File: src/rtl/bram_arbiter_pkg.sv
`default_nettype none
// ============================================================================
// Module   : pkg_bram_arb
// Purpose  : Shared types and helpers for the single-port BRAM arbiter.
//            Holds the FSM state encoding, the id-width helper and a packed
//            command record sized for the default configuration.
// Ports    : none (package)
// Revision : 1.0 - initial release
// ============================================================================
package pkg_bram_arb;

    localparam int C_DATA_W  = 32;
    localparam int C_ADDR_W  = 8;
    localparam int C_NUM_REQ = 4;

    // Requester id width; a 2-requester arbiter still needs one id bit.
    function automatic int f_id_w(input int n);
        return (n <= 2) ? 1 : $clog2(n);
    endfunction

    localparam int C_ID_W = f_id_w(C_NUM_REQ);

    typedef enum logic {
        IDLE   = 1'b0,
        ACCESS = 1'b1
    } arb_state_t;

    typedef struct packed {
        logic                we;
        logic [C_ADDR_W-1:0] addr;
        logic [C_DATA_W-1:0] wdata;
        logic [C_ID_W-1:0]   id;
    } bram_cmd_t;

endpackage
`default_nettype wire

File: src/rtl/bram_arbiter_rr_pick.sv
`default_nettype none
// ============================================================================
// Module   : rr_pick
// Purpose  : Combinational round-robin priority picker. Finds the first set
//            request searching upward from ptr_i, wrapping modulo P_NUM_REQ.
// Ports    : req_i  - request vector
//            ptr_i  - highest-priority index this cycle
//            gnt_o  - one-hot grant (zero when no request)
//            idx_o  - binary index of the granted requester
//            any_o  - at least one request present
// Revision : 1.0 - initial release
// ============================================================================
module rr_pick
    import pkg_bram_arb::*;
#(
    parameter int P_NUM_REQ = 4,
    parameter int P_ID_W    = f_id_w(P_NUM_REQ)
) (
    input  logic [P_NUM_REQ-1:0] req_i,
    input  logic [P_ID_W-1:0]    ptr_i,
    output logic [P_NUM_REQ-1:0] gnt_o,
    output logic [P_ID_W-1:0]    idx_o,
    output logic                 any_o
);

    logic [2*P_NUM_REQ-1:0] w_dbl;
    logic [P_NUM_REQ-1:0]   w_rot;
    logic [P_ID_W-1:0]      w_off;
    logic                   w_found;
    logic [P_ID_W:0]        w_sum;

    // Rotating a doubled copy right by the pointer puts the highest-priority
    // requester at bit 0, so a plain lowest-bit-first scan does the RR search.
    assign w_dbl = {req_i, req_i};
    assign w_rot = P_NUM_REQ'(w_dbl >> ptr_i);

    always_comb begin
        w_found = 1'b0;
        w_off   = '0;
        for (int i = 0; i < P_NUM_REQ; i++) begin
            if (!w_found && w_rot[i]) begin
                w_found = 1'b1;
                w_off   = P_ID_W'(i);
            end
        end
    end

    // Undo the rotation: index = (ptr + offset) mod P_NUM_REQ.
    always_comb begin
        w_sum = {1'b0, ptr_i} + {1'b0, w_off};
        if (w_sum >= (P_ID_W+1)'(P_NUM_REQ)) begin
            w_sum = w_sum - (P_ID_W+1)'(P_NUM_REQ);
        end
    end

    assign idx_o = P_ID_W'(w_sum);
    assign any_o = w_found;

    always_comb begin
        gnt_o = '0;
        for (int k = 0; k < P_NUM_REQ; k++) begin
            gnt_o[k] = w_found && (idx_o == P_ID_W'(k));
        end
    end

endmodule
`default_nettype wire

File: src/rtl/bram_arbiter.sv
`default_nettype none
// ============================================================================
// Module   : bram_arbiter
// Purpose  : Round-robin arbiter sharing one single-port BRAM between
//            P_NUM_REQ valid/ready requesters. The winning command is staged
//            for one ACCESS cycle; every command gets a one-cycle rsp pulse.
// Ports    : clk, rst              - clock, async active-high reset
//            en                    - allow new grants
//            req_valid/ready/we    - per-requester handshake and direction
//            req_addr/req_wdata    - packed per-requester address / data
//            rsp_valid/rsp_rdata   - completion pulse and shared read data
//            busy                  - access in flight
//            bram_cs/we/oe/addr/data_i, bram_data_o - BRAM interface
// Revision : 1.0 - initial release
// ============================================================================
module bram_arbiter
    import pkg_bram_arb::*;
#(
    parameter int P_DATA_WIDTH = 32,
    parameter int P_ADDR_WIDTH = 8,
    parameter int P_NUM_REQ    = 4
) (
    input  logic                              clk,
    input  logic                              rst,
    input  logic                              en,
    input  logic [P_NUM_REQ-1:0]              req_valid,
    output logic [P_NUM_REQ-1:0]              req_ready,
    input  logic [P_NUM_REQ-1:0]              req_we,
    input  logic [P_NUM_REQ*P_ADDR_WIDTH-1:0] req_addr,
    input  logic [P_NUM_REQ*P_DATA_WIDTH-1:0] req_wdata,
    output logic [P_NUM_REQ-1:0]              rsp_valid,
    output logic [P_DATA_WIDTH-1:0]           rsp_rdata,
    output logic                              busy,
    output logic                              bram_cs,
    output logic                              bram_we,
    output logic                              bram_oe,
    output logic [P_ADDR_WIDTH-1:0]           bram_addr,
    output logic [P_DATA_WIDTH-1:0]           bram_data_i,
    input  logic [P_DATA_WIDTH-1:0]           bram_data_o
);

    localparam int C_IDW = f_id_w(P_NUM_REQ);

    arb_state_t             state_q, state_d;
    logic [C_IDW-1:0]       ptr_q, ptr_d;
    logic                   we_q, we_d;
    logic [P_ADDR_WIDTH-1:0] addr_q, addr_d;
    logic [P_DATA_WIDTH-1:0] wdata_q, wdata_d;
    logic [C_IDW-1:0]       id_q, id_d;
    logic [P_NUM_REQ-1:0]   rsp_valid_q, rsp_valid_d;
    logic [P_DATA_WIDTH-1:0] rsp_rdata_q, rsp_rdata_d;

    logic [P_NUM_REQ-1:0]   w_gnt;
    logic [C_IDW-1:0]       w_idx;
    logic                   w_any;
    logic                   w_grant;

    rr_pick #(
        .P_NUM_REQ (P_NUM_REQ),
        .P_ID_W    (C_IDW)
    ) u_pick (
        .req_i (req_valid),
        .ptr_i (ptr_q),
        .gnt_o (w_gnt),
        .idx_o (w_idx),
        .any_o (w_any)
    );

    // Granting is independent of state so a new command can be accepted in
    // the same cycle an access is in progress (one access per cycle).
    assign w_grant   = en && w_any;
    assign req_ready = w_grant ? w_gnt : '0;

    always_comb begin
        state_d     = IDLE;
        ptr_d       = ptr_q;
        we_d        = we_q;
        addr_d      = addr_q;
        wdata_d     = wdata_q;
        id_d        = id_q;
        rsp_valid_d = '0;
        rsp_rdata_d = rsp_rdata_q;

        if (w_grant) begin
            state_d = ACCESS;
            ptr_d   = (w_idx == C_IDW'(P_NUM_REQ-1)) ? '0 : w_idx + 1'b1;
            id_d    = w_idx;
            for (int i = 0; i < P_NUM_REQ; i++) begin
                if (w_idx == C_IDW'(i)) begin
                    we_d    = req_we[i];
                    addr_d  = req_addr[i*P_ADDR_WIDTH +: P_ADDR_WIDTH];
                    wdata_d = req_wdata[i*P_DATA_WIDTH +: P_DATA_WIDTH];
                end
            end
        end

        // Completion of the access that is ending on this edge. Read data is
        // only sampled here, so a floating bus outside a read is never seen.
        if (state_q == ACCESS) begin
            for (int i = 0; i < P_NUM_REQ; i++) begin
                rsp_valid_d[i] = (id_q == C_IDW'(i));
            end
            rsp_rdata_d = we_q ? '0 : bram_data_o;
        end
    end

    always_comb begin
        bram_cs     = 1'b0;
        bram_we     = 1'b0;
        bram_oe     = 1'b0;
        bram_addr   = '0;
        bram_data_i = '0;
        if (state_q == ACCESS) begin
            bram_cs     = 1'b1;
            bram_we     = we_q;
            bram_oe     = !we_q;
            bram_addr   = addr_q;
            bram_data_i = we_q ? wdata_q : '0;
        end
    end

    always_ff @(posedge clk or posedge rst) begin
        if (rst) begin
            state_q     <= IDLE;
            ptr_q       <= '0;
            we_q        <= 1'b0;
            addr_q      <= '0;
            wdata_q     <= '0;
            id_q        <= '0;
            rsp_valid_q <= '0;
            rsp_rdata_q <= '0;
        end else begin
            state_q     <= state_d;
            ptr_q       <= ptr_d;
            we_q        <= we_d;
            addr_q      <= addr_d;
            wdata_q     <= wdata_d;
            id_q        <= id_d;
            rsp_valid_q <= rsp_valid_d;
            rsp_rdata_q <= rsp_rdata_d;
        end
    end

    assign rsp_valid = rsp_valid_q;
    assign rsp_rdata = rsp_rdata_q;
    assign busy      = (state_q == ACCESS);

    a_ready_onehot0: assert property (@(posedge clk) disable iff (rst) $onehot0(req_ready));

endmodule
`default_nettype wire

File: config.mk
export PLATFORM = asap7
export DESIGN_NAME = bram_arbiter
export DESIGN_NICKNAME = d
export VERILOG_FILES = /design/src/rtl/bram_arbiter_pkg.sv /design/src/rtl/bram_arbiter_rr_pick.sv /design/src/rtl/bram_arbiter.sv
export SDC_FILE = /design/constraint.sdc
export NUM_CORES = 1
export LEC_CHECK = 0
export BUFFER_PORTS_ARGS = -buffer_cell BUFx3_ASAP7_75t_R
export CELL_PAD_IN_SITES_DETAIL_PLACEMENT = 0
export CELL_PAD_IN_SITES_GLOBAL_PLACEMENT = 2
export CORE_ASPECT_RATIO = 0.75
export CORE_UTILIZATION = 30
export CORNER = BC
export DETAILED_ROUTE_END_ITERATION = 8
export PLACE_DENSITY_LB_ADDON = 0.1
export SYNTH_ARGS = -nofsm -noshare
export SYNTH_HDL_FRONTEND = slang
export SYNTH_HIERARCHICAL = 1
export SYNTH_MINIMUM_KEEP_SIZE = 0
export SYNTH_SLANG_ARGS = --single-unit
File: constraint.sdc
# times in ps, capacitances in fF
create_clock -name clk -period 530 [get_ports clk]
set_input_delay 53 -clock clk [delete_from_list [all_inputs] [get_ports clk]]
set_output_delay 53 -clock clk [all_outputs]
set_load 5 [all_outputs]
File: asap7_excerpts/config.mk
# Excerpt of asap7/config.mk
# A value set with ?= is a default, which the design's own settings replace.
export DONT_USE_CELLS          = *x1p*_ASAP7* *xp*_ASAP7*
export DONT_USE_CELLS          += SDF* ICG*
export MIN_ROUTING_LAYER       ?= M2
export MIN_CLK_ROUTING_LAYER   ?= M4
export MAX_ROUTING_LAYER       ?= M7
File: asap7_excerpts/tech.lef
# Excerpt of asap7/lef/asap7_tech_1x_201209.lef
LAYER M1
  TYPE ROUTING ;
  DIRECTION VERTICAL ;
  PITCH 0.036 ;
  WIDTH 0.018 ;
END M1
LAYER M2
  TYPE ROUTING ;
  DIRECTION HORIZONTAL ;
  WIDTH 0.018 ;
  PITCH 0.045 0.036 ;
END M2
LAYER M3
  TYPE ROUTING ;
  DIRECTION VERTICAL ;
  PITCH 0.036 ;
  WIDTH 0.018 ;
END M3
LAYER M4
  TYPE ROUTING ;
  DIRECTION HORIZONTAL ;
  PITCH 0.048 ;
  WIDTH 0.024 ;
END M4
LAYER M5
  TYPE ROUTING ;
  DIRECTION VERTICAL ;
  PITCH 0.048 ;
  WIDTH 0.024 ;
END M5
LAYER M6
  TYPE ROUTING ;
  DIRECTION HORIZONTAL ;
  PITCH 0.064 ;
  WIDTH 0.032 ;
END M6
LAYER M7
  TYPE ROUTING ;
  DIRECTION VERTICAL ;
  PITCH 0.064 ;
  WIDTH 0.032 ;
  TYPE ROUTING ;
  DIRECTION VERTICAL ;
END M7
# Excerpt of asap7/lef/asap7sc7p5t_28_R_1x_220121a.lef
SITE asap7sc7p5t
  CLASS CORE ;
  SIZE 0.054 BY 0.270 ;
END asap7sc7p5t
File: asap7_excerpts/setRC.tcl
# Excerpt of asap7/setRC.tcl
# Resistance in kohm and capacitance in fF, per um of wire. Final timing uses extracted values instead.
set_layer_rc -layer M2 -resistance 4.62311E-02 -capacitance 1.84542E-01
set_layer_rc -layer M3 -resistance 3.63251E-02 -capacitance 1.53955E-01
set_layer_rc -layer M4 -resistance 2.03083E-02 -capacitance 1.89434E-01
set_layer_rc -layer M5 -resistance 1.93005E-02 -capacitance 1.71593E-01
set_layer_rc -layer M6 -resistance 1.18619E-02 -capacitance 1.76146E-01
set_layer_rc -layer M7 -resistance 1.25311E-02 -capacitance 1.47030E-01
set_wire_rc -signal -resistance 3.23151E-02 -capacitance 1.73323E-01
set_wire_rc -clock -resistance 5.13971E-02 -capacitance 1.44549E-01
File: asap7_excerpts/cells.lib
/* Parts of the Liberty data used for synthesis and timing (excerpt, values as in the source). It
   holds, for a selection of cell families, the type with the most total area after synthesis (run
   1). It also covers part of the worst setup path after layout (run 1). Some of that path's arcs
   have their delay table, in full. Units and nominal conditions, the same in each file, are given
   once. Other cells, attributes and tables are omitted. */
/* asap7/lib/NLDM/asap7sc7p5t_AO_RVT_FF_nldm_211120.lib.gz */
library (asap7sc7p5t_AO_RVT_FF_nldm_211120) {
  delay_model : table_lookup;
  capacitive_load_unit (1,ff);
  leakage_power_unit : "1pW";
  time_unit : "1ps";
  voltage_unit : "1V";
  input_threshold_pct_fall : 50;
  input_threshold_pct_rise : 50;
  nom_temperature : 0;
  nom_voltage : 0.77;
  output_threshold_pct_fall : 50;
  output_threshold_pct_rise : 50;
  slew_lower_threshold_pct_fall : 10;
  slew_lower_threshold_pct_rise : 10;
  slew_upper_threshold_pct_fall : 90;
  slew_upper_threshold_pct_rise : 90;
  operating_conditions (PVT_0P77V_0C) {
    process : 1;
    temperature : 0;
    voltage : 0.77;
  }
  lu_table_template (delay_template_7x7_x1) {
    variable_1 : input_net_transition;
    variable_2 : total_output_net_capacitance;
  }
  cell (AO211x2_ASAP7_75t_R) {
    area : 0.23328;
    leakage_power () {
      value : 124.736;
    }
    pin (Y) {
      direction : output;
      function : "(A1 * A2) + (B) + (C)";
    }
    pin (A1) {
      direction : input;
      capacitance : 0.99904;
    }
    pin (A2) {
      direction : input;
      capacitance : 0.946684;
    }
    pin (B) {
      direction : input;
      capacitance : 0.903784;
    }
    pin (C) {
      direction : input;
      capacitance : 0.944065;
    }
  }
  cell (AOI21x1_ASAP7_75t_R) {
    area : 0.11664;
    pin (Y) {
      direction : output;
      function : "(!A1 * !B) + (!A2 * !B)";
      timing () {
        related_pin : "A1";
        timing_sense : negative_unate;
        timing_type : combinational;
        cell_fall (delay_template_7x7_x1) {
          index_1 ("5, 10, 20, 40, 80, 160, 320");
          index_2 ("0.36, 0.72, 1.44, 2.88, 5.76, 11.52, 23.04");
          values ( \
            "5.51302, 6.27538, 7.81533, 10.717, 16.4825, 28.006, 50.8797", \
            "6.77372, 7.69023, 9.24866, 12.1756, 17.986, 29.4438, 52.3248", \
            "8.44254, 9.59539, 11.6772, 15.1407, 21.0177, 32.4802, 55.4342", \
            "10.4824, 11.9973, 14.7353, 19.315, 26.7816, 38.7361, 61.7303", \
            "13.1093, 15.0136, 18.5546, 24.4104, 34.1951, 49.7309, 74.2689", \
            "16.2209, 18.8144, 23.2146, 30.9291, 43.7946, 63.9627, 95.6894", \
            "19.7663, 23.1971, 29.0165, 39.1292, 55.4806, 82.2676, 123.431" \
          );
        }
      }
    }
    pin (A1) {
      direction : input;
      capacitance : 1.23979;
    }
    pin (A2) {
      direction : input;
      capacitance : 1.08977;
    }
    pin (B) {
      direction : input;
      capacitance : 1.24162;
    }
  }
}
/* asap7/lib/NLDM/asap7sc7p5t_INVBUF_RVT_FF_nldm_220122.lib.gz */
library (asap7sc7p5t_INVBUF_RVT_FF_nldm_211120) {
  lu_table_template (delay_template_7x7_x1) {
    variable_1 : input_net_transition;
    variable_2 : total_output_net_capacitance;
  }
  cell (INVx3_ASAP7_75t_R) {
    area : 0.0729;
    pin (Y) {
      direction : output;
      function : "!A";
      timing () {
        related_pin : "A";
        timing_sense : negative_unate;
        timing_type : combinational;
        cell_rise (delay_template_7x7_x1) {
          index_1 ("5, 10, 20, 40, 80, 160, 320");
          index_2 ("1.44, 2.88, 5.76, 11.52, 23.04, 46.08, 92.16");
          values ( \
            "4.33433, 5.65107, 8.23892, 13.3623, 23.5217, 43.7981, 84.3737", \
            "5.52383, 7.24391, 9.95335, 15.153, 25.1597, 45.4934, 86.1484", \
            "7.22276, 9.47072, 13.0249, 18.538, 28.7518, 48.9035, 89.4119", \
            "9.57215, 12.661, 17.4437, 24.6843, 35.7871, 55.9873, 96.3347", \
            "12.9264, 17.0005, 23.4641, 32.9358, 47.7739, 70.1984, 110.854", \
            "17.9092, 23.2924, 31.8372, 44.9038, 64.3855, 94.2093, 139.247", \
            "25.3584, 32.4478, 43.6872, 61.1956, 87.5443, 127.245, 186.824" \
          );
        }
      }
    }
    pin (A) {
      direction : input;
      capacitance : 1.95945;
    }
  }
}
/* asap7/lib/NLDM/asap7sc7p5t_SIMPLE_RVT_FF_nldm_211120.lib.gz */
library (asap7sc7p5t_SIMPLE_RVT_FF_nldm_250407) {
  cell (AND2x2_ASAP7_75t_R) {
    area : 0.08748;
    cell_leakage_power : 91.3895;
    leakage_power () {
      value : 91.3895;
    }
    pin (Y) {
      direction : output;
      function : "(A * B)";
    }
    pin (A) {
      direction : input;
      capacitance : 0.565527;
    }
    pin (B) {
      direction : input;
      capacitance : 0.577011;
    }
  }
}
/* asap7/lib/NLDM/asap7sc7p5t_SEQ_RVT_FF_nldm_220123.lib */
library (asap7sc7p5t_SEQ_RVT_FF_nldm_220123) {
  lu_table_template (delay_template_7x7) {
    variable_1 : input_net_transition;
    variable_2 : total_output_net_capacitance;
  }
  cell (DFFASRHQNx1_ASAP7_75t_R) {
    area : 0.37908;
    leakage_power () {
      value : 190.671;
    }
    pin (QN) {
      direction : output;
      function : "IQN";
      timing () {
        related_pin : "CLK";
        timing_sense : non_unate;
        timing_type : rising_edge;
        cell_fall (delay_template_7x7) {
          index_1 ("5, 10, 20, 40, 80, 160, 320");
          index_2 ("0.72, 1.44, 2.88, 5.76, 11.52, 23.04, 46.08");
          values ( \
            "36.5224, 40.4407, 46.7566, 56.3899, 71.9257, 99.6584, 153.253", \
            "38.0546, 41.9779, 48.2945, 57.9249, 73.4601, 101.169, 154.744", \
            "40.8568, 44.7739, 51.0991, 60.73, 76.2625, 103.966, 157.508", \
            "45.0069, 48.9207, 55.2367, 64.8754, 80.4174, 108.155, 161.747", \
            "50.5199, 54.4289, 60.7485, 70.3828, 85.9414, 113.695, 167.257", \
            "57.7569, 61.6462, 67.9493, 77.5765, 93.1119, 120.851, 174.49", \
            "66.8251, 70.6945, 76.9778, 86.5942, 102.135, 129.85, 183.41" \
          );
        }
      }
    }
    pin (CLK) {
      direction : input;
      capacitance : 0.503152;
    }
    pin (D) {
      direction : input;
      capacitance : 0.623429;
    }
    pin (RESETN) {
      direction : input;
      capacitance : 0.802909;
    }
    pin (SETN) {
      direction : input;
      capacitance : 1.16446;
    }
    ff (IQN,IQNN) {
      clear : "!SETN";
      clocked_on : "CLK";
      next_state : "!D";
      preset : "!RESETN";
    }
  }
}
-- The excerpt's cells in the synthesized netlist (run 1)
- cells by type (cell ; count ; area of all instances (µm²)):
    DFFASRHQNx1 ; 82 ; 31.085
    AO211x2 ; 82 ; 19.129
    AND2x2 ; 83 ; 7.261
    AOI21x1 ; 5 ; 0.583
    INVx3 ; 2 ; 0.146
    types not in the excerpt (26) ; 299 ; 33.242
    all cells ; 553 ; 91.446

-- Slew, load and delay along the final worst setup path (run 1)
Loads are pin plus wire capacitance. Wire resistance can move a delay away from a plain table lookup.
- path type: reg2reg
- launch clock arrival: 48.3 ps
- arc by arc (cell ; pins ; edge in and out ; wire delay to the input (ps) ; input transition (ps) ; fanout ; output load (fF) ; arc delay (ps) ; arrival at the output (ps)):
    DFFASRHQNx1 ; CLK->QN ; rise->fall ; 0.0 ; 20.3 ; 1 ; 0.70 ; 40.8 ; 89.1
    INVx1 ; A->Y ; fall->rise ; 0.0 ; 14.0 ; 12 ; 12.04 ; 36.5 ; 125.6
    AOI21x1 ; A1->Y ; rise->fall ; 2.9 ; 78.3 ; 1 ; 0.81 ; 15.3 ; 143.8
    OA21x2 ; A2->Y ; fall->fall ; 0.1 ; 19.7 ; 1 ; 0.68 ; 19.9 ; 163.7
    OA21x2 ; A2->Y ; fall->fall ; 0.0 ; 6.3 ; 43 ; 49.29 ; 60.1 ; 223.8
    INVx3 ; A->Y ; fall->rise ; 35.2 ; 175.0 ; 42 ; 50.21 ; 96.3 ; 355.4
    AO211x2 ; C->Y ; rise->rise ; 19.2 ; 152.4 ; 1 ; 1.23 ; 38.4 ; 413.0
    AO31x2 ; A3->Y ; rise->rise ; 0.1 ; 11.5 ; 1 ; 0.82 ; 15.7 ; 428.8
- data arrival time: 428.9 ps
- required time: 565.4 ps
- setup slack: 136.5 ps

==> reports/qor.csv, run 1 <==
stage,metric,value,unit
outcome,status,finished clean,
floorplan,die_h,17.12,µm
critical_path,cp.arrival,429,ps
critical_path,worst-setup-path-type,register to register,
layout,fin_area,119.8,µm²
logic_synthesis,ys_seq_elements,82,
routing,totalWireLength,2478,µm
floorplan,std_cell_rows,55,
logic_synthesis,netlist_instances,553,
cts,cts.root.buffer_cell,BUFx4,
pwr,power.total,1270,µW
routing,drt.antenna.violating_nets,0,
logic_synthesis,yosys-top-cells-area,"DFFASRHQNx1 34%, AO211x2 21%, AO31x2 10%",
sta,setup_viol,0,
logic_synthesis,ys.flop_type,DFFASRHQNx1,
layout,final_core_utilization,0.4015,
floorplan,io_pins,287,
cts,cts_buffers,9,
logic_synthesis,async_flop_share,1.000,
worst_hold_path,hold_path_class,primary input to register,
grt,grt_use_total,0.07728,
sta,fmaxAchievable,2541,MHz
routing,drcViolationCount,0,
routing,drtIter0Drc,85,
floorplan,initial_core_util,0.3065,
grt,grt_pass1_wl,3638,µm
routing,vias,6502,
cts,clk_pin_slew,20,ps
logic_synthesis,synth_commonest_cells,"83 x AND2x2, 83 x NOR2x1, 82 x AO211x2, 82 x DFFASRHQNx1, 44 x INVx1",
grt,grt_pass1_vias,6491,
cts,cts_hold_buf,0,
pwr,cellPowerDensity,10600,mW/mm²
cts,htree_levels,3,
grt,overflow,0,
critical_path,start_kind,register,
placed_design,hpwl,1869,µm
logic_synthesis,synth_top_area_share,0.3399,
cts,postCtsSetupBuffers,0,
sta,fin_crit,393.5,ps
floorplan,core,298.3,µm²
critical_path,worstPathRequired,565,ps
layout,final_nets,1084,
logic_synthesis,yosysTopAreaCell,DFFASRHQNx1,
routing,dr_wl_m4,254,µm
flow_run,maxCapViolCount,0,
floorplan,die_area,379.4,µm²
layout,seq_area,31.08,µm²
sta,slew_headroom,0.2619,
sta,finalHoldViolCount,0,
cts,cts_resized,0,
cts,clock-sinks,82,
routing,detail_route.first_pass.iterations,2,
routing,viasPerCell,6.528,
sta,rsz0062_at_grt,no,
layout,n_antenna_cell,0,
routing,wl_m3,1013,µm
critical_path,critPathCaptureType,register,
cts,cts_tree,built,
placed_design,io_buffers,286,
logic_synthesis,syn_area_per_cell,0.1654,µm²
layout,drive_above_1_share,0.6061,
layout,multi_input_area,52.11,µm²
layout,area_delta_synth_final,30.98,%
routing,m2_length,999,µm
pwr,p_leak,0.05689,µW
pwr,ir_drop,0.002620,V
logic_synthesis,yosys_warnings,33,
placed_design,placed_area,117.9,µm²
sta,drv_slew,0,
grt,grt_max_degree,85,
sta,fin_setup_tns,0,ps
cts,clkLatencyLatePin,48,ps
critical_path,path_max_fanout,43,
logic_synthesis,syn_area,91.45,µm²
cts,clk_path_buf_depth,2,
sta,holdWs,14.34,ps
floorplan,die_x,22.16,µm
placed_design,place.gp.congestion,0.5586,
logic_synthesis,ys_types,31,
sta,clock_skew,3.701,ps
routing,wl_per_cell,2.488,µm
logic_synthesis,synth_seq_area_share,0.3399,
sta,tightest_slew,236.2,ps
layout,fill_cells,1487,
critical_path,reg2reg_slack,136,ps
sta,min_period_over_period,0.7425,
-- registers in the layout (all words and copies together), names as in the netlist --
signal     flops
rsp_rdata     32
wdata_q       32
addr_q         8
rsp_valid      4
id_q           2
ptr_q          2
busy           1
we_q           1
-- layout by cell type, fill, tap and decap left out, drive strengths merged --
master       n
BUF        306
NOR2        84
AND2        84
AO211       82
DFFASRHQN   82
TIEHI       82
INV         51
AO31        41
AO22        32
OA21         9
AND3         8
NAND2        6
AOI21        5
AO21         4
OR2          2
XNOR2        1
OR3          1
OAI22        1
AOI221       1
OR4          1
OAI21        1
OA211        1
OA22         1
-- path summary, 6_finish.rpt --
| kind | startpoint | to | cells past startpoint |
|---|---|---|---|
| min in group asynchronous | rst | rsp_rdata[14]$_DFFE_PP0P_ | 2 |
| max in group asynchronous | rst | wdata_q[4]$_DFFE_PP0P_ | 3 |
| min reg2reg | rsp_rdata[21]$_DFFE_PP0P_ | rsp_rdata[21]$_DFFE_PP0P_ | 2 |
| max reg2reg | ptr_q[1]$_DFFE_PP0P_ | wdata_q[4]$_DFFE_PP0P_ | 7 |
| max | ptr_q[1]$_DFFE_PP0P_ | wdata_q[4]$_DFFE_PP0P_ | 7 |
| min | bram_data_o[9] | rsp_rdata[9]$_DFFE_PP0P_ | 2 |
-- metrics by stage --
step,setup slack [ps],cells
after global placement,163.6,980
final,136.5,996
after CTS,159.4,996
after floorplan,301.0,634
after global routing,120.2,996
after detailed placement,157.8,980
-- critical path, stage by stage, from the launching register on --
cell	delay, ps
DFFASRHQNx1	41
INVx1	36
AOI21x1	15
OA21x2	20
OA21x2	60
INVx3	96
AO211x2	38
AO31x2	16
-- power by group --
part           switching, µW  internal [µW]  total (µW)
clock network           83.9           82.2         166
registers               53.8            307         361
logic                    377            366         743
total                    515            755        1270
-- per-layer routing --
layer,GRT usage,share of wire
M2,0.1727,0.40
M3,0.1333,0.41
M7,0,0
M6,0,0
M4,0.03659,0.10
M5,0.04264,0.085
-- final cells by class --
| type | instances | share of cell area |
|---|---|---|
| Multi-Input combinational cell | 365 | 0.4351 |
| Sequential cell | 82 | 0.2595 |
| Timing Repair Buffer | 292 | 0.2138 |
| Tie cell | 82 | 0.02995 |
| Tap cell | 110 | 0.02678 |
| Inverter | 49 | 0.01899 |
| Clock buffer | 14 | 0.01424 |
| Clock inverter | 2 | 0.001704 |
-- kinds of logic after synthesis --
| family | Yosys count | share of synthesized area |
|---|---|---|
| buf+inv | 105 | 0.09040 |
| flops | 82 | 0.3399 |
| xor+xnor | 1 | 0.001754 |
| compound gates | 178 | 0.3879 |
| other cells | 1 | 0.0004783 |
| simple gates | 186 | 0.1795 |
Note: power is estimated with default switching activity, not from simulation.
==> run 2: changes to the inputs <==
==> constraint.sdc (replaced) <==
# times in ps, capacitances in fF
create_clock -name clk -period 380 [get_ports clk]
set_input_delay 38 -clock clk [delete_from_list [all_inputs] [get_ports clk]]
set_output_delay 38 -clock clk [all_outputs]
set_load 5 [all_outputs]
==> run 2 against run 1 <==
  * Register-to-register slack worse by 55 ps
  * Power rose by 39%
  * Clock skew up 0.19 ps
  * Cell count increased by 3.5%
  * First-iteration DRC count is 16% higher
  * Cell area increased by 2.2%
  * Worst setup slack worse by 55 ps
==> reports/qor.csv, run 2 (synthesis results as in run 1) <==
stage,metric,value,unit,change
critical_path,path_max_fanout,84,,was 43
layout,final_cell_mix,"291 x BUFx3, 83 x NOR2x1",,unchanged
layout,area_delta_synth_final,33.82,%,was 30.98%
layout,final_nets,1119,,was 1084
placed_design,place.gp.congestion,0.5403,,was 0.5586
cts,cts_buffers,9,,unchanged
routing,drcViolationCount,0,,unchanged
placed_design,post-place-ws,96.64,ps,was 157.8 ps
worst_hold_path,min_path_cells,3,,was 2
layout,layout_commonest_cell,BUFx3,,unchanged
cts,clock-sinks,82,,unchanged
sta,clock_skew,3.892,ps,was 3.701 ps
sta,drv_slew,0,,unchanged
placed_design,io_buffers,286,,unchanged
floorplan,io_pins,287,,unchanged
cts,clk_path_buf_depth,2,,unchanged
cts,cts_tree,built,,unchanged
sta,rsz0062_at_grt,no,,unchanged
cts,htree_levels,3,,unchanged
floorplan,core,298.3,µm²,unchanged
sta,setup_viol,0,,unchanged
cts,cts_resized,0,,unchanged
placed_design,hpwl,1884,µm,was 1869 µm
pwr,cellPowerDensity,14400,mW/mm²,was 10600 mW/mm²
critical_path,cp.arrival,344,ps,was 429 ps
critical_path,reg2reg_slack,82,ps,was 136 ps
routing,viasPerCell,6.482,,was 6.528
worst_hold_path,hold_path_class,primary input to register,,unchanged
grt,grt_max_degree,85,,unchanged
routing,top_layer,M5,,
grt,grt_pass1_vias,6769,,was 6491
sta,setup_ws,81.61,ps,was 136.5 ps
critical_path,reg2reg_from,ptr_q[1]$_DFFE_PP0P_,,unchanged
routing,vias,6683,,was 6502
sta,tightest_slew,196.4,ps,was 236.2 ps
grt,grt_use_total,0.07930,,was 0.07728
flow_run,maxCapViolCount,0,,unchanged
routing,totalWireLength,2506,µm,was 2478 µm
routing,wl_m3,1049,µm,was 1013 µm
routing,m2_length,978,µm,was 999 µm
critical_path,start_kind,register,,unchanged
pwr,p_leak,0.05848,µW,was 0.05689 µW
floorplan,die_area,379.4,µm²,unchanged
critical_path,r2r_end,wdata_q[18]$_DFFE_PP0P_,,was wdata_q[4]$_DFFE_PP0P_
pwr,ir_drop,0.004846,V,was 0.002620 V
sta,slew_headroom,0.3861,,was 0.2619
routing,drtIter0Drc,99,,was 85
grt,grt_pass1_wl,3759,µm,was 3638 µm
floorplan,die_h,17.12,µm,unchanged
routing,dr_wl_m4,288,µm,was 254 µm
critical_path,path_cells,INVx1 -> AO21x1 -> AOI21x1 -> AOI221x1 -> BUFx3 -> AND2x2 -> AO211x2 -> AO31x2,,was INVx1 -> AOI21x1 -> OA21x2 -> OA21x2 -> INVx3 -> AO211x2 -> AO31x2
sta,fmaxAchievable,3351,MHz,was 2541 MHz
outcome,status,finished clean,,unchanged
grt,overflow,0,,unchanged
floorplan,die_x,22.16,µm,unchanged
cts,clk_pin_slew,21,ps,was 20 ps
sta,fin_crit,298.4,ps,was 393.5 ps
critical_path,worstPathRequired,426,ps,was 565 ps
critical_path,critPathCaptureType,register,,unchanged
routing,drt.antenna.violating_nets,0,,unchanged
critical_path,worst-setup-path-type,register to register,,unchanged
critical_path,rr_worst_depth,8,,was 7
floorplan,std_cell_rows,55,,unchanged
floorplan,initial_core_util,0.3065,,unchanged
sta,min_period_over_period,0.7852,,was 0.7425
worst_hold_path,min_from,bram_data_o[24],,was bram_data_o[9]
critical_path,cp_slowest_stage_delay,47,ps,was 96 ps
routing,wl_per_cell,2.431,µm,was 2.488 µm
sta,fin_setup_tns,0,ps,unchanged
cts,clkLatencyLatePin,49,ps,was 48 ps
cts,cts.root.buffer_cell,BUFx4,,unchanged
layout,drive_above_1_share,0.6211,,was 0.6061
worst_hold_path,whs_endpoint,rsp_rdata[24]$_DFFE_PP0P_,,was rsp_rdata[9]$_DFFE_PP0P_
critical_path,critical_path.slowest_cell,BUFx3,,was INVx3
routing,detail_route.first_pass.iterations,2,,unchanged
layout,n_antenna_cell,0,,unchanged
layout,final_core_utilization,0.4102,,was 0.4015
sta,finalHoldViolCount,0,,unchanged
[run 2: area by class of cell]
cell class              count  area [µm²]
fillers                  1498       175.9
multi-input cells         365       52.11
flip-flops and latches     82       31.08
repair buffers            327       28.37
tie cells                  82       3.587
well taps                 110       3.208
inverters                  49       2.274
clock buffers              13       1.473
clock inverters             3      0.2624
[run 2: routing by layer]
layer,up-vias,GRT usage
M6,0,0
M7,-,0
M2,3516,0.1757
M5,0,0.03800
M3,434,0.1401
M1,2549,-
M4,184,0.04051
[run 2: critical path, delay by kind of cell (launching register included)]
kind	cells	cell delay, ps
AO/OA/AOI/OAI	5	87
buffers and inverters	2	78
flip-flops	1	41
AND/OR/NAND/NOR	1	43
[run 2: power breakdown]
group	leakage, µW	switching, µW	internal [µW]
logic	0.0478	528	512
clock network	0.00135	120	97.9
registers	0.00932	74.9	429
[run 2: per-stage QoR]
stage	hold WS [ps]	total power [µW]	area (µm²)	instances
after global routing	6.561	1830	122.4	1031
final	10.82	1762	122.4	1031
after detailed placement	47.66	1552	118.3	983
after CTS	7.763	1778	122.4	1031
after global placement	47.86	1547	118.3	983
after floorplan	40.54	1380	94.99	634
[run 2: worst max path at each step]
stage	start	end	slack, ps	cells after the start
after floorplan	ptr_q[1]$_DFFE_PP0P_	wdata_q[10]$_DFFE_PP0P_	157	10
after global placement	ptr_q[1]$_DFFE_PP0P_	wdata_q[25]$_DFFE_PP0P_	103	8
after detailed placement	ptr_q[1]$_DFFE_PP0P_	wdata_q[25]$_DFFE_PP0P_	97	8
after CTS	ptr_q[1]$_DFFE_PP0P_	wdata_q[3]$_DFFE_PP0P_	94	8
after global routing	ptr_q[1]$_DFFE_PP0P_	wdata_q[13]$_DFFE_PP0P_	65	8
final	ptr_q[1]$_DFFE_PP0P_	wdata_q[18]$_DFFE_PP0P_	82	8
[run 2: timing repair]
| item | CTS | global route |
|---|---|---|
| endpoints found under the setup margin | 0 | 0 |
| hold endpoints to repair | 32 | 0 |
| setup buffers | 0 | 0 |
| hold buffers | 32 | 0 |
==> run 3: changes to the inputs <==
--- a/config.mk
+++ b/config.mk
@@ -5,6 +5,7 @@
 export SDC_FILE = /design/constraint.sdc
 export NUM_CORES = 1
 export LEC_CHECK = 0
+export ABC_AREA = 1
 export BUFFER_PORTS_ARGS = -buffer_cell BUFx3_ASAP7_75t_R
 export CELL_PAD_IN_SITES_DETAIL_PLACEMENT = 0
 export CELL_PAD_IN_SITES_GLOBAL_PLACEMENT = 2
==> constraint.sdc (replaced) <==
# times in ps, capacitances in fF
create_clock -name clk -period 295 [get_ports clk]
set_input_delay 29.5 -clock clk [delete_from_list [all_inputs] [get_ports clk]]
set_output_delay 29.5 -clock clk [all_outputs]
set_load 5 [all_outputs]
==> run 3 against run 2 <==
  * The run now ends with setup timing unresolved
  * Via count rose by 26%
  * Critical path depth rose by 5
  * Clock skew fell by 1.3 ps
  * Synthesized cell count rose by 48%
  * Core utilization rose by 6.4 points
  * Non-clock buffer count rose by 188
  * Global-route usage rose by 0.86 points
  * Die area rose by 0.93%
  * Sequential share of layout area fell by 3.5 points
  * Largest cell class unchanged
==> reports/qor.csv, run 3 <==
stage,metric,value,unit,change
outcome,status,"finished, violations left",,was finished clean
outcome,violations,setup timing,,
cts,clock-sinks,82,,unchanged
layout,layout_commonest_cell,BUFx3,,unchanged
critical_path,reg2reg_from,ptr_q[0]$_DFFE_PP0P_,,was ptr_q[1]$_DFFE_PP0P_
sta,setup_ws,-16.79,ps,was 81.61 ps
routing,viasPerCell,5.644,,was 6.482
sta,slew_headroom,0.6784,,was 0.3861
critical_path,path_max_fanout,6,,was 84
logic_synthesis,syn_area_per_cell,0.1131,µm²,was 0.1654 µm²
floorplan,die_x,22.26,µm,was 22.16 µm
logic_synthesis,yosysTopAreaCell,DFFASRHQNx1,,unchanged
logic_synthesis,ys.flop_type,DFFASRHQNx1,,unchanged
grt,grt_pass1_wl,4270,µm,was 3759 µm
routing,drtIter0Drc,108,,was 99
logic_synthesis,synth_seq_area_share,0.3364,,was 0.3399
layout,final_nets,1581,,was 1119
floorplan,core,299.9,µm²,was 298.3 µm²
grt,grt_max_degree,33,,was 85
cts,cts.root.buffer_cell,BUFx4,,unchanged
logic_synthesis,netlist_instances,817,,was 553
cts,clkLatencyLatePin,50,ps,was 49 ps
logic_synthesis,yosys-top-cells-area,"DFFASRHQNx1 34%, OAI21x1 15%, INVx1 11%",,"was DFFASRHQNx1 34%, AO211x2 21%, AO31x2 10%"
critical_path,worst-setup-path-type,register to output port,,was register to register
routing,wl_per_cell,1.849,µm,was 2.431 µm
critical_path,start_kind,register,,unchanged
sta,rsz0062_at_grt,yes,,was no
critical_path,worstPathRequired,266,ps,was 426 ps
placed_design,hpwl,2121,µm,was 1884 µm
grt,overflow,0,,unchanged
logic_synthesis,synth_top_area_share,0.3364,,was 0.3399
sta,fin_crit,311.8,ps,
layout,final_core_utilization,0.4737,,was 0.4102
floorplan,io_pins,287,,unchanged
sta,drv_slew,0,,unchanged
worst_hold_path,hold_path_class,primary input to register,,unchanged
critical_path,cp.arrival,282,ps,was 344 ps
cts,htree_levels,3,,unchanged
floorplan,std_cell_rows,55,,unchanged
logic_synthesis,yosys_warnings,33,,unchanged
routing,detail_route.first_pass.iterations,4,,was 2
logic_synthesis,yosys.cell_count.top_type,INVx1,,
grt,grt_use_total,0.08789,,was 0.07930
sta,fmaxAchievable,3207,MHz,
layout,final_cell_mix,"312 x BUFx3, 229 x INVx1, 171 x BUFx2",,"was 291 x BUFx3, 83 x NOR2x1"
logic_synthesis,syn_area,92.39,µm²,was 91.45 µm²
sta,clock_skew,2.611,ps,was 3.892 ps
layout,n_antenna_cell,0,,unchanged
floorplan,initial_core_util,0.3081,,was 0.3065
logic_synthesis,ys_seq_elements,82,,unchanged
floorplan,die_h,17.20,µm,was 17.12 µm
sta,min_period_over_period,1.057,,
grt,grt_pass1_vias,8168,,was 6769
worst_hold_path,min_from,req_wdata[5],,was bram_data_o[24]
routing,totalWireLength,2761,µm,was 2506 µm
routing,vias,8426,,was 6683
sta,finalHoldViolCount,0,,unchanged
cts,clk_pin_slew,20,ps,was 21 ps
layout,drive_above_1_share,0.4534,,was 0.6211
critical_path,crit_start,ptr_q[0]$_DFFE_PP0P_,,was ptr_q[1]$_DFFE_PP0P_
routing,drt.antenna.violating_nets,0,,unchanged
routing,drcViolationCount,0,,unchanged
layout,area_delta_synth_final,53.78,%,was 33.82%
placed_design,placedCellCount,1290,,was 983
cts,cts_buffers,9,,unchanged
sta,setup_viol,45,,was 0
cts,cts_tree,built,,unchanged
sta,tightest_slew,102.9,ps,was 196.4 ps
floorplan,die_area,382.9,µm²,was 379.4 µm²
layout,final_cells,1493,,was 1031
logic_synthesis,async_flop_share,1.000,,unchanged
logic_synthesis,ys_types,27,,was 31
cts,clk_path_buf_depth,2,,unchanged
logic_synthesis,synth_commonest_cells,"232 x INVx1, 121 x OAI21x1, 82 x DFFASRHQNx1, 82 x NOR2x1, 68 x AND2x2",,"was 83 x AND2x2, 83 x NOR2x1, 82 x AO211x2, 82 x DFFASRHQNx1, 44 x INVx1"
critical_path,critPathCaptureType,output port,,was register
flow_run,maxCapViolCount,0,,unchanged
placed_design,io_buffers,286,,unchanged
placed_design,place.gp.congestion,0.5452,,was 0.5403
[run 3: cell types whose count changed in the layout (fill, tap and decap cells not counted), moves of 14 or more]
cell	previous run	this run
AND2x2	82	68
AO211x2	82	0
AO31x2	41	0
AOI21x1	5	41
BUFx2	34	171
BUFx3	291	312
BUFx6f	4	26
INVx1	43	229
NAND2x1	6	59
OAI21x1	1	121
[run 3: critical path: stages (launching register included)]
cell	delay [ps]
DFFASRHQNx1	48
INVx2	13
BUFx6f	18
NAND2x2	8
AOI21x1	14
INVx2	8
NAND2x2	13
OAI21x1	10
BUFx3	16
NAND3x1	14
OAI21x1	18
AOI21x1	11
AND3x1	19
BUFx3	17
[run 3: repair_timing]
item                                    CTS  global route
hold buffers                            164             7
resized for setup                        23             6
endpoints found under the setup margin   31            46
pin swaps                                13             3
setup buffers                            11             0
hold endpoints to repair                 98             7
gates cloned                              5             0
[run 3: worst paths after layout]
| path | end | slack (ps) | depth (start not counted) |
|---|---|---|---|
| max | req_ready[2] | -17 | 13 |
| min | wdata_q[5]$_DFFE_PP0P_ | 3 | 5 |
| max reg2reg | wdata_q[25]$_DFFE_PP0P_ | -16 | 16 |
| min reg2reg | rsp_valid[2]$_DFF_PP0_ | 45 | 1 |
| max in group asynchronous | rsp_rdata[16]$_DFFE_PP0P_ | 208 | 4 |
| min in group asynchronous | rsp_rdata[22]$_DFFE_PP0P_ | 3 | 3 |
[run 3: through the flow]
stage               hold slack [ps]  setup WS, ps  instance area [µm²]  TNS, ps
floorplan                     31.45         1.874                96.01        0
global placement              42.17         4.234                125.0        0
detailed placement            42.35        0.2836                125.0        0
CTS                         0.03340        -21.59                141.3   -561.2
global route                0.01045        -29.49                142.1    -1109
finish                        2.557        -16.79                142.1   -562.7
[run 3: cell families after synthesis]
logic type      Yosys count  synth area share
buf+inv                 284            0.1580
simple gates            237            0.2361
compound gates          212            0.2673
flops                    82            0.3364
xor+xnor                  1          0.001736
other cells               1         0.0004734
[run 3: final cells by class]
cell class / count / area [µm²]
clock buffer: 10 / 1.152
clock inverter: 6 / 0.7873
fill: 1792 / 157.8
inverter: 238 / 10.59
multi-input combinational: 450 / 46.90
sequential: 82 / 31.08
tap: 110 / 3.208
tie: 82 / 3.587
timing repair buffer: 515 / 44.78
[run 3: layer usage]
metal	routed length [µm]	global-route usage
M2	1160	0.2070
M5	185	0.03694
M6	0	0
M3	1158	0.1530
M7	0	0
M4	256	0.03822
Power of run 3 is left out: the tool's default activity adds up to more than one toggle a clock period on the data nets, which glitch-free logic cannot reach.
